File: src/rtl/trade_pkg.sv
`default_nettype none
// +------------------------------------------------------------------+
// | trade_pkg: shared types and widths for the trade order scheduler |
// | Rev 1.0                                                          |
// +------------------------------------------------------------------+
package trade_pkg;

  localparam int CNT_W = 8;

  typedef enum logic [1:0] {
    IDLE     = 2'd0,
    ISSUE    = 2'd1,
    COOLDOWN = 2'd2
  } sched_state_t;

  typedef enum logic {
    SIDE_SELL = 1'b0,
    SIDE_BUY  = 1'b1
  } side_t;

endpackage
`default_nettype wire

File: src/rtl/trade_cycle_counter.sv
`default_nettype none
// +------------------------------------------------------------------+
// | trade_cycle_counter: loadable down-counter that parks at zero    |
// | Rev 1.0                                                          |
// +------------------------------------------------------------------+
module trade_cycle_counter
  import trade_pkg::*;
(
  input  logic             clk,
  input  logic             rst_n,
  input  logic             load,
  input  logic [CNT_W-1:0] load_val,
  input  logic             en,
  output logic             zero
);

  logic [CNT_W-1:0] r_count;

  // Holding at zero lets the owner sample the flag on the final cycle
  always_ff @(posedge clk or negedge rst_n) begin
    if (!rst_n) begin
      r_count <= '0;
    end else if (load) begin
      r_count <= load_val;
    end else if (en && (r_count != '0)) begin
      r_count <= r_count - CNT_W'(1);
    end
  end

  assign zero = (r_count == '0);

endmodule
`default_nettype wire

File: src/rtl/trade_order_scheduler.sv
`default_nettype none
// +------------------------------------------------------------------+
// | trade_order_scheduler: turns buy/sell decisions into single-unit |
// | orders with position limit, cooldown and handshake timeout       |
// | Rev 1.0                                                          |
// +------------------------------------------------------------------+
module trade_order_scheduler
  import trade_pkg::*;
#(
  parameter int  MAX_POS         = 4,
  parameter int  COOLDOWN_CYCLES = 16,
  parameter int  TIMEOUT_CYCLES  = 64,
  localparam int POS_W           = $clog2(MAX_POS + 1) + 1
) (
  input  logic                    clk,
  input  logic                    rst_n,
  input  logic                    enable,
  input  logic                    buy_signal,
  input  logic                    sell_signal,
  input  logic                    order_ready,
  output logic                    order_valid,
  output logic                    order_side,
  output logic signed [POS_W-1:0] position,
  output logic                    busy,
  output logic                    limit_hit,
  output logic                    conflict,
  output logic                    timeout_err
);

  localparam logic signed [POS_W-1:0] c_max_pos = POS_W'(MAX_POS);
  localparam logic signed [POS_W-1:0] c_min_pos = -c_max_pos;
  localparam logic signed [POS_W-1:0] c_one     = POS_W'(1);
  localparam logic [CNT_W-1:0]        c_to_load = CNT_W'(TIMEOUT_CYCLES - 1);
  localparam logic [CNT_W-1:0]        c_cd_load = CNT_W'(COOLDOWN_CYCLES - 1);

  sched_state_t r_state;
  logic         w_start;
  logic         w_limit;
  logic         w_conflict;
  logic         w_issue_done;
  logic         w_to_zero;
  logic         w_cd_zero;

  always_comb begin
    w_start    = 1'b0;
    w_limit    = 1'b0;
    w_conflict = 1'b0;
    if ((r_state == IDLE) && enable) begin
      if (buy_signal && sell_signal) begin
        w_conflict = 1'b1;
      end else if ((buy_signal && (position == c_max_pos)) ||
                   (sell_signal && (position == c_min_pos))) begin
        w_limit = 1'b1;
      end else if (buy_signal || sell_signal) begin
        w_start = 1'b1;
      end
    end
  end

  // A ready on the last timeout cycle still wins: fill takes priority
  assign w_issue_done = (r_state == ISSUE) && (order_ready || w_to_zero);

  trade_cycle_counter u_timeout (
    .clk      (clk),
    .rst_n    (rst_n),
    .load     (w_start),
    .load_val (c_to_load),
    .en       (r_state == ISSUE),
    .zero     (w_to_zero)
  );

  trade_cycle_counter u_cooldown (
    .clk      (clk),
    .rst_n    (rst_n),
    .load     (w_issue_done),
    .load_val (c_cd_load),
    .en       (r_state == COOLDOWN),
    .zero     (w_cd_zero)
  );

  always_ff @(posedge clk or negedge rst_n) begin
    if (!rst_n) begin
      r_state     <= IDLE;
      order_valid <= 1'b0;
      order_side  <= SIDE_SELL;
      position    <= '0;
      busy        <= 1'b0;
      limit_hit   <= 1'b0;
      conflict    <= 1'b0;
      timeout_err <= 1'b0;
    end else begin
      limit_hit   <= w_limit;
      conflict    <= w_conflict;
      timeout_err <= 1'b0;
      case (r_state)
        IDLE: begin
          if (w_start) begin
            r_state     <= ISSUE;
            order_valid <= 1'b1;
            order_side  <= buy_signal ? SIDE_BUY : SIDE_SELL;
            busy        <= 1'b1;
          end
        end
        ISSUE: begin
          if (order_ready) begin
            position    <= (order_side == SIDE_BUY) ? position + c_one : position - c_one;
            order_valid <= 1'b0;
            r_state     <= COOLDOWN;
          end else if (w_to_zero) begin
            order_valid <= 1'b0;
            timeout_err <= 1'b1;
            r_state     <= COOLDOWN;
          end
        end
        COOLDOWN: begin
          if (w_cd_zero) begin
            r_state <= IDLE;
            busy    <= 1'b0;
          end
        end
        default: begin
          r_state     <= IDLE;
          order_valid <= 1'b0;
          busy        <= 1'b0;
        end
      endcase
    end
  end

endmodule
`default_nettype wire

File: config.mk
export PLATFORM = ihp-sg13g2
export DESIGN_NAME = trade_order_scheduler
export DESIGN_NICKNAME = d
export VERILOG_FILES = /design/src/rtl/trade_pkg.sv /design/src/rtl/trade_cycle_counter.sv /design/src/rtl/trade_order_scheduler.sv
export SDC_FILE = /design/constraint.sdc
export NUM_CORES = 1
export LEC_CHECK = 0
export ABC_CLOCK_PERIOD_IN_PS = 1400
export BUFFER_PORTS_ARGS = -buffer_cell sg13g2_buf_4
export CORE_UTILIZATION = 57
export DETAILED_ROUTE_END_ITERATION = 8
export PLACE_DENSITY = 0.79
export SYNTH_ARGS = -nofsm -noshare
export SYNTH_HDL_FRONTEND = slang
export SYNTH_SLANG_ARGS = --single-unit
File: constraint.sdc
create_clock -name clk -period 1.4 [get_ports clk]
set_input_delay 0.14 -clock clk [delete_from_list [all_inputs] [get_ports clk]]
set_output_delay 0.14 -clock clk [all_outputs]
set_load 0.005 [all_outputs]
Word level (Yosys, flattened, before mapping)
Index checks and enable logic that the tools add are counted.
{"block": "totals", "ff_bits": 28, "out_inout_bits": 10, "wordCells": 74}
{"block": "classes", "n_reduce_logical": 22, "bitwise_logic": 2, "muxes": 29, "add_sub_neg": 4, "eq_ne": 7}
{"cell": "8-bit two-way mux", "n": 4}
{"cell": "1-bit two-way mux", "n": 17}
{"cell": "8-bit logical NOT", "n": 2}
{"cell": "8-bit nonzero test", "n": 2}
{"cell": "8-bit by 1-bit subtractor with 8-bit output, second input constant", "n": 2}
{"cell": "3-bit AND reduction", "n": 3}
{"cell": "2-bit two-way mux", "n": 4}
{"cell": "1-bit logical AND", "n": 7}
{"cell": "1-bit one-hot mux with 3 select lines", "n": 2}
{"cell": "2-bit one-hot mux with 3 select lines", "n": 1}
{"cell": "4-bit by 2-bit adder with 4-bit output, second input constant", "n": 1}
{"cell": "4-bit by 3-bit equality test with 1-bit output, second input constant", "n": 1}
{"cell": "4-bit equality test, second input constant", "n": 1}
{"cell": "4-bit two-way mux", "n": 1}
{"cell": "2-bit AND reduction", "n": 2}
{"cell": "2-bit nonzero test", "n": 2}
{"cell": "4-bit by 2-bit subtractor with 4-bit output, second input constant", "n": 1}
{"cell": "1-bit logical OR", "n": 3}
{"cell": "3-bit inequality test, second input constant", "n": 1}
{"cell": "2-bit by 1-bit equality test with 1-bit output, second input constant", "n": 1}
{"cell": "2-bit equality test, second input constant", "n": 1}
{"cell": "2-bit logical NOT", "n": 1}
{"cell": "2-bit by 1-bit inequality test with 1-bit output, second input constant", "n": 1}
{"cell": "2-bit inequality test, second input constant", "n": 1}
{"cell": "1-bit inverter", "n": 2}

Logic depth before layout (Yosys ltp)
Gate-level depths: netlist of the first run.
{"block": "logic_depth", "ltp_word": 8, "depth_mapped": 5}

By module
Synthesis of the first run repeated with hierarchy kept, for this count alone.
{"block": "hier_totals", "cells_unflattened": 167, "area_unflattened_um2": 2802.9}
{"module": "trade_cycle_counter", "cells_per_inst": 52, "area_per_inst_um2": 845.4, "instances": 2, "seq_area_each_um2": 391.9}
{"module": "trade_order_scheduler", "cells_per_inst": 63, "area_per_inst_um2": 1112.2, "instances": 1, "seq_area_each_um2": 587.9}

Worst setup path before layout of the first run
Ideal clock, no wire load.
{"block": "synth_timing", "path_kind": "reg-to-reg", "start": "register u_timeout.r_count[1]", "end": "register u_cooldown.r_count[7]", "required_ps": 1282, "slack_ps": 394, "t_arrival_ps": 888, "setup_time_ps": 118, "path_stages_with_launch": 5, "synth_period_minus_slack_ps": 1006, "path_cell_list": "dfrbpq_1 -> or4_1 -> nor4_2 -> o21ai_1 -> and3_1"}
{"block": "synth_via", "elab_chain_cells": 4}
{"item": "start: declaration", "line_no": "trade_cycle_counter.sv:17", "text": "logic [CNT_W-1:0] r_count;"}
{"item": "start signal: assignment", "line_no": "trade_cycle_counter.sv:24", "text": "r_count <= load_val;"}
{"item": "start signal: assignment", "line_no": "trade_cycle_counter.sv:26", "text": "r_count <= r_count - CNT_W'(1);"}
{"item": "8-bit logical NOT *", "line_no": "trade_cycle_counter.sv:30", "text": "assign zero = (r_count == '0);"}
{"item": "1-bit logical OR *", "line_no": "trade_order_scheduler.sv:61", "text": "assign w_issue_done = (r_state == ISSUE) && (order_ready || w_to_zero);"}
{"item": "1-bit logical AND *", "line_no": "trade_order_scheduler.sv:61"}
{"item": "8-bit two-way mux / 2-bit nonzero test (equally long branches)"}
{"item": "end signal: assignment", "line_no": "trade_cycle_counter.sv:24"}
{"item": "end signal: assignment", "line_no": "trade_cycle_counter.sv:26"}
{"item": "end: declaration", "line_no": "trade_cycle_counter.sv:17"}
Mark *: on every way between the ends. The rest lies on a longest branch, timed or not.
A chain may end at the register's enable or synchronous reset.

Worst setup path after layout of the first run
{"block": "layout_timing", "start": "register u_cooldown.r_count[0]", "end": "register u_cooldown.r_count[0]"}
{"block": "layout_via", "elab_chain_cells": 3}
{"item": "8-bit by 1-bit subtractor with 8-bit output / 8-bit nonzero test (equally long branches)", "line_no": "trade_cycle_counter.sv:26, trade_cycle_counter.sv:25"}
{"item": "8-bit two-way mux / 1-bit logical AND (equally long branches)", "line_no": "trade_cycle_counter.sv:25", "text": "end else if (en && (r_count != '0)) begin"}
{"item": "8-bit two-way mux / 2-bit nonzero test (equally long branches)"}
Parallel ways exist; a longest one is shown, timed or not. The select of a mux whose other input is x is not followed.

==> results of run 1 <==
cell families after synthesis:
kind of cell	Yosys count	share of synthesized area
DFF	28	0.549
and+or+nand+nor	69	0.275
buffers and inverters	6	0.0174
xor gates and xnor gates	7	0.0407
muxes	1	0.00726
AOI/OAI and AO/OA	29	0.110
synthesized netlist by cell type (2+ instances only):
cell and instances:
a22oi_1 3, a21oi_1 7, o21ai_1 17, nor2_1 5, or3_1 2, nand3_1 8
xnor2_1 2, nor3_1 5, a21o_1 2, or2_1 9, buf_2 3, nand2_1 9
nand3b_1 2, inv_1 3, and2_1 3, nor4_1 2, xor2_1 5, nand2b_1 9
dfrbpq_1 28, and3_1 3, or4_1 6
final cells by class:
type / instances / area, um2 / share of cell area
sequential: 28 / 1370 / 0.496
multi-input combinational: 106 / 1080 / 0.392
timing repair buffer: 19 / 249 / 0.0899
clock buffer: 5 / 45.4 / 0.0164
inverter: 3 / 16.3 / 0.00591
registers in the layout, summed over array words and instances (netlist names):
name                cells
limit_hit               1
order_side              1
u_cooldown.r_count      8
u_timeout.r_count       8
busy                    1
r_state                 2
order_valid             1
conflict                1
position                4
timeout_err             1
critical path, cell delays in order, from the launching register on:
cell and delay [ns]:
dfrbpq_1 0.23, or4_1 0.27, o21ai_1 0.24, buf_2 0.19, xor2_1 0.12, nand2_1 0.06
through the flow:
stage | power, mW | std cells
after floorplan | 1.84 | 140
after global placement | 2.05 | 156
after detailed placement | 2.08 | 156
after CTS | 2.30 | 161
after global routing | 2.41 | 161
final | 2.29 | 161
power groups by stage:
stage / clock [mW] / combinational [mW] / sequential, mW
6_report: 0.230 / 0.533 / 1.52
5_1_grt: 0.269 / 0.597 / 1.54
4_1_cts: 0.239 / 0.542 / 1.52
3_5_place_dp: 0 / 0.538 / 1.54
3_3_place_gp: 0 / 0.517 / 1.53
2_1_floorplan: 0 / 0.332 / 1.50
layout by cell type (no fill, tap or decap), drive strengths merged, types with 6 or more instances in the layout:
master / n
a21oi: 7
buf: 24
dfrbpq: 28
nand2: 9
nand2b: 9
nand3: 8
o21ai: 17
or2: 10
or4: 6
layer usage:
| layer | up-vias | GRT usage | wire length [um] |
|---|---|---|---|
| Metal5 | - | 0 | 13 |
| Metal4 | 3 | 0 | 52 |
| Metal3 | 18 | 0.0830 | 1600 |
| Metal2 | 494 | 0.158 | 2190 |
| Metal1 | 564 | - | - |
how the worst min path moves through the flow:
stage	end	start	slack, ns
final	limit_hit	enable	0.08
after global routing	limit_hit	enable	0.05
after CTS	limit_hit	enable	0.07
after detailed placement	u_cooldown.r_count[7]	u_cooldown.r_count[7]	0.29
after global placement	u_cooldown.r_count[7]	u_cooldown.r_count[7]	0.29
after floorplan	timeout_err	order_ready	0.20
==> reports/qor.csv, run 1 <==
metric,value,unit
flip-flop cell with the highest count after synthesis,dfrbpq_1,
worst slew pin tran,0.312,ns
maximum level of the CTS H-tree,2,
relative contribution of sequential cells to total power,0.666,
count of boundary I/O pins,16,
number of different library cells in the post-synthesis netlist,28,
Die Wd,101,um
shortest period the worst path allows,1.22,ns
Final #Nets,169,
TritonCTS clock tree,done,
worst slack after detailed placement,0.217,ns
cts bufs inserted,5,
number of core rows,17,
"Avg Cell Area, Syn",17.8,um2
overflow left after global routing,0,
max-fanout violation count,0,
fraction of the cycle the final worst path needs,0.873,
data arrival time of the critical path,1.32,ns
post-route worst setup slack,0.178,ns
synth top area cells,"dfrbpq_1 (55%), o21ai_1 (6.2%), or4_1 (3.5%), nand2b_1 (3.3%), or2_1 (3.3%)",
synthesized netlist cell count,140,
violation count after the first detailed-route iteration,82,
post-synthesis instance area,2500,um2
All-Layer GR Usage,0.0576,
Vert. Die Dim,101,um
number of pins exceeding their max-slew limit in the final report,0,
area share of the leading cell type in the synthesized netlist,0.549,
Sw Pwr,552,uW
post-CTS setup buffer count,0,
# port buffers,15,
Routed Wire Length,3.86,mm
post-route standard cell area excluding fillers,2770,um2
maximum fanout along the worst path,8,
sequential fraction of the synthesis area,0.549,
endpoint class of the critical path,register,
first-pass GRT wire length,6.67,mm
Critical Path Start,u_cooldown.r_count[0],
Final TNS setup,0,ns
Post-route DRC,0,
count of hold buffers inserted by post-cts repair,0,
antenna violations before repair,0,
"setup slack, reg-to-reg",0.18,ns
part of the power in the clock network,0.100,
yosys warns,1,
clock slew seen by the registers of the worst setup and hold paths,0.08,ns
proportion of total power due to net switching,0.241,
maximum number of pins on one net before global-route repair,9,
number of well-tap cells placed,0,
worst hold path stage count,2,
DR WL/cell,24.0,um
final weighted congestion in routability-driven placement,0.462,
antenna diode count,0,
endpoint of the worst register-to-register path,u_cooldown.r_count[0],
Clk Tree Root Cell,buf_2,
Max Freq,818,MHz
path class of the lowest-slack min-delay path,in2reg,
cell taking the most area after synthesis,dfrbpq_1,
cell area after placement,2720,um2
antenna-violating nets left,0,
total nets after synthesis,146,
setup violators final,0,
Die ar.,10200,um2
standby leakage power,108,nW
RSZ-0062 raised after global routing,false,
Clock Latency Late Sink,0.22,ns
total half-perimeter wirelength after legalization and detailed placement,2.89,mm
routed via count divided by cell count,6.70,
post-synthesis to final-layout area growth,10.7,%
length in cells of the worst reg-to-reg path,5,
number of hold violations in the final report,0,
Worst Skew,0.0119,ns
worst slack on hold paths,0.0805,ns
number of filler cells placed in the layout,203,
largest voltage drop on the vdd net,7.45,mV
termination of the worst setup path,u_cooldown.r_count[0],
Starting Density,0.591,
worst reg2reg startpoint,u_cooldown.r_count[0],
post-synthesis sequential element count,28,
utilization of the core after routing,0.654,
Startpoint Class,register,
floorplan core area,4230,um2
Sinks on Clock Net,28,
result of the run,"complete, no violations",
Max Root-Sink Buffers,2,
total via count after detailed routing,1079,
data required time at the worst endpoint,1.49,ns
router iterations before antenna repair,4,
headroom to the max-slew limit,0.876,
Power Dens Cells,827,nW/um2
combinational power share,0.233,
MaxCap Viol Count,0,
type of the setup path with the least slack,reg2reg,
fraction of final layout cells sized beyond drive strength 1,0.149,
post-CTS sizing,0,
number of global-route vias before repair,1097,
internal power of the cells,1.73,mW
Power figures use the tool's default switching activity.
==> run 2: changes to the inputs <==
- ABC_AREA: not set -> 1
==> run 2 against run 1 <==
  * Routed wire length down 5.6%
  * Sequential power up 3%
  * Die area up 0.47%
  * Global-route usage down 0.41 points
  * Setup slack worse by 0.0037 ns
  * Cell count up 20%
  * Clock skew down 0.0032 ns
  * Fmax down 0.30%
  * Combinational power up 28%
  * Worst hold slack better by 0.0098 ns
  * Core utilization up 1.4 points
==> reports/qor.csv, run 2 <==
metric,value,unit,change
first-pass GRT wire length,6.11,mm,was 6.67 mm
routed via count divided by cell count,5.54,,was 6.70
total half-perimeter wirelength after legalization and detailed placement,2.95,mm,was 2.89 mm
Final #Nets,202,,was 169
floorplan core area,4230,um2,unchanged
overall power,2.47,mW,was 2.29 mW
wire length the detailed router placed on Metal2,2.07,mm,was 2.19 mm
Startpoint Class,register,,unchanged
result of the run,"complete, no violations",,unchanged
number of different library cells in the post-synthesis netlist,23,,was 28
path class of the lowest-slack min-delay path,in2reg,,unchanged
flip-flop cell with the highest count after synthesis,dfrbpq_1,,unchanged
post-synthesis instance area,2520,um2,was 2500 um2
number of core rows,17,,unchanged
post-CTS sizing,0,,unchanged
MaxCap Viol Count,0,,unchanged
Power Dens Cells,875,nW/um2,was 827 nW/um2
Die ar.,10300,um2,"was 10,200 um2"
"commonest cells after routing, fill and taps aside","nand2_1 (34), dfrbpq_1 (28), inv_1 (24), nor2_1 (23), nand3_1 (16)",,"was dfrbpq_1 (28), o21ai_1 (17), buf_4 (15)"
Routed Wire Length,3.64,mm,was 3.86 mm
data arrival time of the critical path,1.31,ns,was 1.32 ns
count of hold buffers inserted by post-cts repair,0,,unchanged
worst slack on hold paths,0.0903,ns,was 0.0805 ns
max-fanout violation count,0,,unchanged
clock slew seen by the registers of the worst setup and hold paths,0.06,ns,was 0.08 ns
number of hold violations in the final report,0,,unchanged
Clock Latency Late Sink,0.20,ns,was 0.22 ns
post-CTS setup buffer count,0,,unchanged
worst slew pin tran,0.250,ns,was 0.312 ns
Worst Skew,0.00871,ns,was 0.0119 ns
Starting Density,0.596,,was 0.591
Die Wd,101,um,about the same
synthesized netlist cell count,168,,was 140
cts bufs inserted,5,,unchanged
data required time at the worst endpoint,1.48,ns,was 1.49 ns
count of boundary I/O pins,16,,unchanged
maximum number of pins on one net before global-route repair,9,,unchanged
total via count after detailed routing,1075,,"was 1,079"
overflow left after global routing,0,,unchanged
shortest period the worst path allows,1.23,ns,was 1.22 ns
router iterations before antenna repair,4,,unchanged
post-synthesis sequential element count,28,,unchanged
largest voltage drop on the vdd net,11.6,mV,was 7.45 mV
endpoint class of the critical path,register,,unchanged
Metal4 wire length,80,um,was 52 um
Final TNS setup,0,ns,unchanged
most frequent cells after synthesis,"nand2_1 (34), dfrbpq_1 (28), inv_1 (24), nor2_1 (23), nand3_1 (16)",,"was dfrbpq_1 (28), o21ai_1 (17), nand2_1 (9), nand2b_1 (9), or2_1 (9)"
Clk Tree Root Cell,buf_2,,unchanged
antenna violations before repair,0,,unchanged
Vert. Die Dim,101,um,about the same
setup violators final,0,,unchanged
yosys warns,1,,unchanged
antenna-violating nets left,0,,unchanged
fraction of the cycle the final worst path needs,0.876,,was 0.873
Max Freq,816,MHz,was 818 MHz
number of well-tap cells placed,0,,unchanged
maximum fanout along the worst path,5,,was 8
number of global-route vias before repair,1065,,"was 1,097"
Sinks on Clock Net,28,,unchanged
cell taking the most area after synthesis,dfrbpq_1,,unchanged
most frequent cell after synthesis,nand2_1,,was dfrbpq_1
synth top area cells,"dfrbpq_1 (55%), nand2_1 (9.8%), nor2_1 (6.6%), nand3_1 (5.8%), inv_1 (5.2%)",,"was dfrbpq_1 (55%), o21ai_1 (6.2%), or4_1 (3.5%), nand2b_1 (3.3%), or2_1 (3.3%)"
# port buffers,15,,unchanged
maximum level of the CTS H-tree,2,,unchanged
number of pins exceeding their max-slew limit in the final report,0,,unchanged
total nets after synthesis,174,,was 146
"Avg Cell Area, Syn",15.0,um2,was 17.8 um2
standby leakage power,101,nW,was 108 nW
Post-route DRC,0,,unchanged
post-synthesis to final-layout area growth,12.2,%,was 10.7%
DR WL/cell,18.8,um,was 24.0 um
TritonCTS clock tree,done,,unchanged
largest registers ranked by flip-flop count,"u_cooldown.r_count (8), u_timeout.r_count (8), position (4)",,unchanged
antenna diode count,0,,unchanged
area share of the leading cell type in the synthesized netlist,0.545,,was 0.549
routed wire length on Metal3,1.49,mm,was 1.60 mm
Max Root-Sink Buffers,2,,unchanged
type of the setup path with the least slack,reg2reg,,unchanged
All-Layer GR Usage,0.0535,,was 0.0576
final weighted congestion in routability-driven placement,0.467,,was 0.462
RSZ-0062 raised after global routing,false,,unchanged
violation count after the first detailed-route iteration,84,,was 82
"leading cell type in the layout, fill and taps excluded",nand2_1,,was dfrbpq_1
headroom to the max-slew limit,0.900,,was 0.876
sequential fraction of the synthesis area,0.545,,was 0.549
fraction of final layout cells sized beyond drive strength 1,0.139,,was 0.149
-- run 2: changes by cell type in the layout (fill, tap and decap cells not counted), sizes merged, moves of 4 or more --
cell and change:
or2 -10, o21ai -12, nand2 +26, inv +23, nor2 +19, or4 -6
nand2b -5, xor2 -4, nand3 +8
-- run 2: layout make-up --
class | instances | area [um2]
repair buffers | 22 | 269
fillers | 219 | 1400
flip-flops and latches | 28 | 1370
inverters | 26 | 149
multi-input cells | 113 | 989
clock buffers | 5 | 45.4
-- run 2: path summary, 6_finish.rpt --
check                                        end             startpoint  cells past startpoint  slack [ns]
setup / recovery           u_cooldown.r_count[1]  u_cooldown.r_count[0]                      9        0.17
hold / removal                       timeout_err            order_ready                      2        0.09
setup reg to reg           u_cooldown.r_count[1]  u_cooldown.r_count[0]                      9        0.17
hold reg to reg                      timeout_err   u_timeout.r_count[7]                      1        0.29
max in group asynchronous                   busy                  rst_n                      3        0.87
min in group asynchronous   u_timeout.r_count[6]                  rst_n                      1        0.13
-- run 2: power breakdown --
part	switching, mW	internal, mW
Sequential	0.144	1.43
Combinational	0.347	0.336
Clock	0.144	0.0718
Total	0.635	1.83
-- run 2: routing by layer --
layer | part of all wire | vias to the layer above | GRT usage
Metal2 | 0.57 | 456 | 0.140
Metal1 | - | 603 | -
Metal4 | 0.022 | 0 | 0.000939
Metal3 | 0.41 | 16 | 0.0809
Metal5 | 0 | - | 0
-- run 2: logic make-up (layout without fill, tap and decap cells) --
kind of cell | count (synthesis) | after routing | share of synthesized area
compound gates | 14 | 14 | 0.0526
xor+xnor | 6 | 6 | 0.0346
buf+inv | 27 | 53 | 0.0620
flops | 28 | 28 | 0.545
simple gates | 93 | 93 | 0.306
-- run 2: per-stage QoR --
step	setup slack [ns]	util	cells	area, um2
floorplan	0.321	-	168	2520
global placement	0.219	0.657	189	2780
detailed placement	0.195	0.657	189	2780
CTS	0.178	0.668	194	2820
global route	0.0319	0.668	194	2820
finish	0.174	0.668	194	2820
-- run 2: worst max-delay path, stage by stage, from the launching register on --
cell and delay [ns]:
dfrbpq_1 0.21, nor2_1 0.12, nand3_1 0.11, nor2_1 0.14, nand3_1 0.16, nand2_1 0.14
inv_1 0.08, nand2b_1 0.07, nand2_1 0.05, nand3_1 0.03
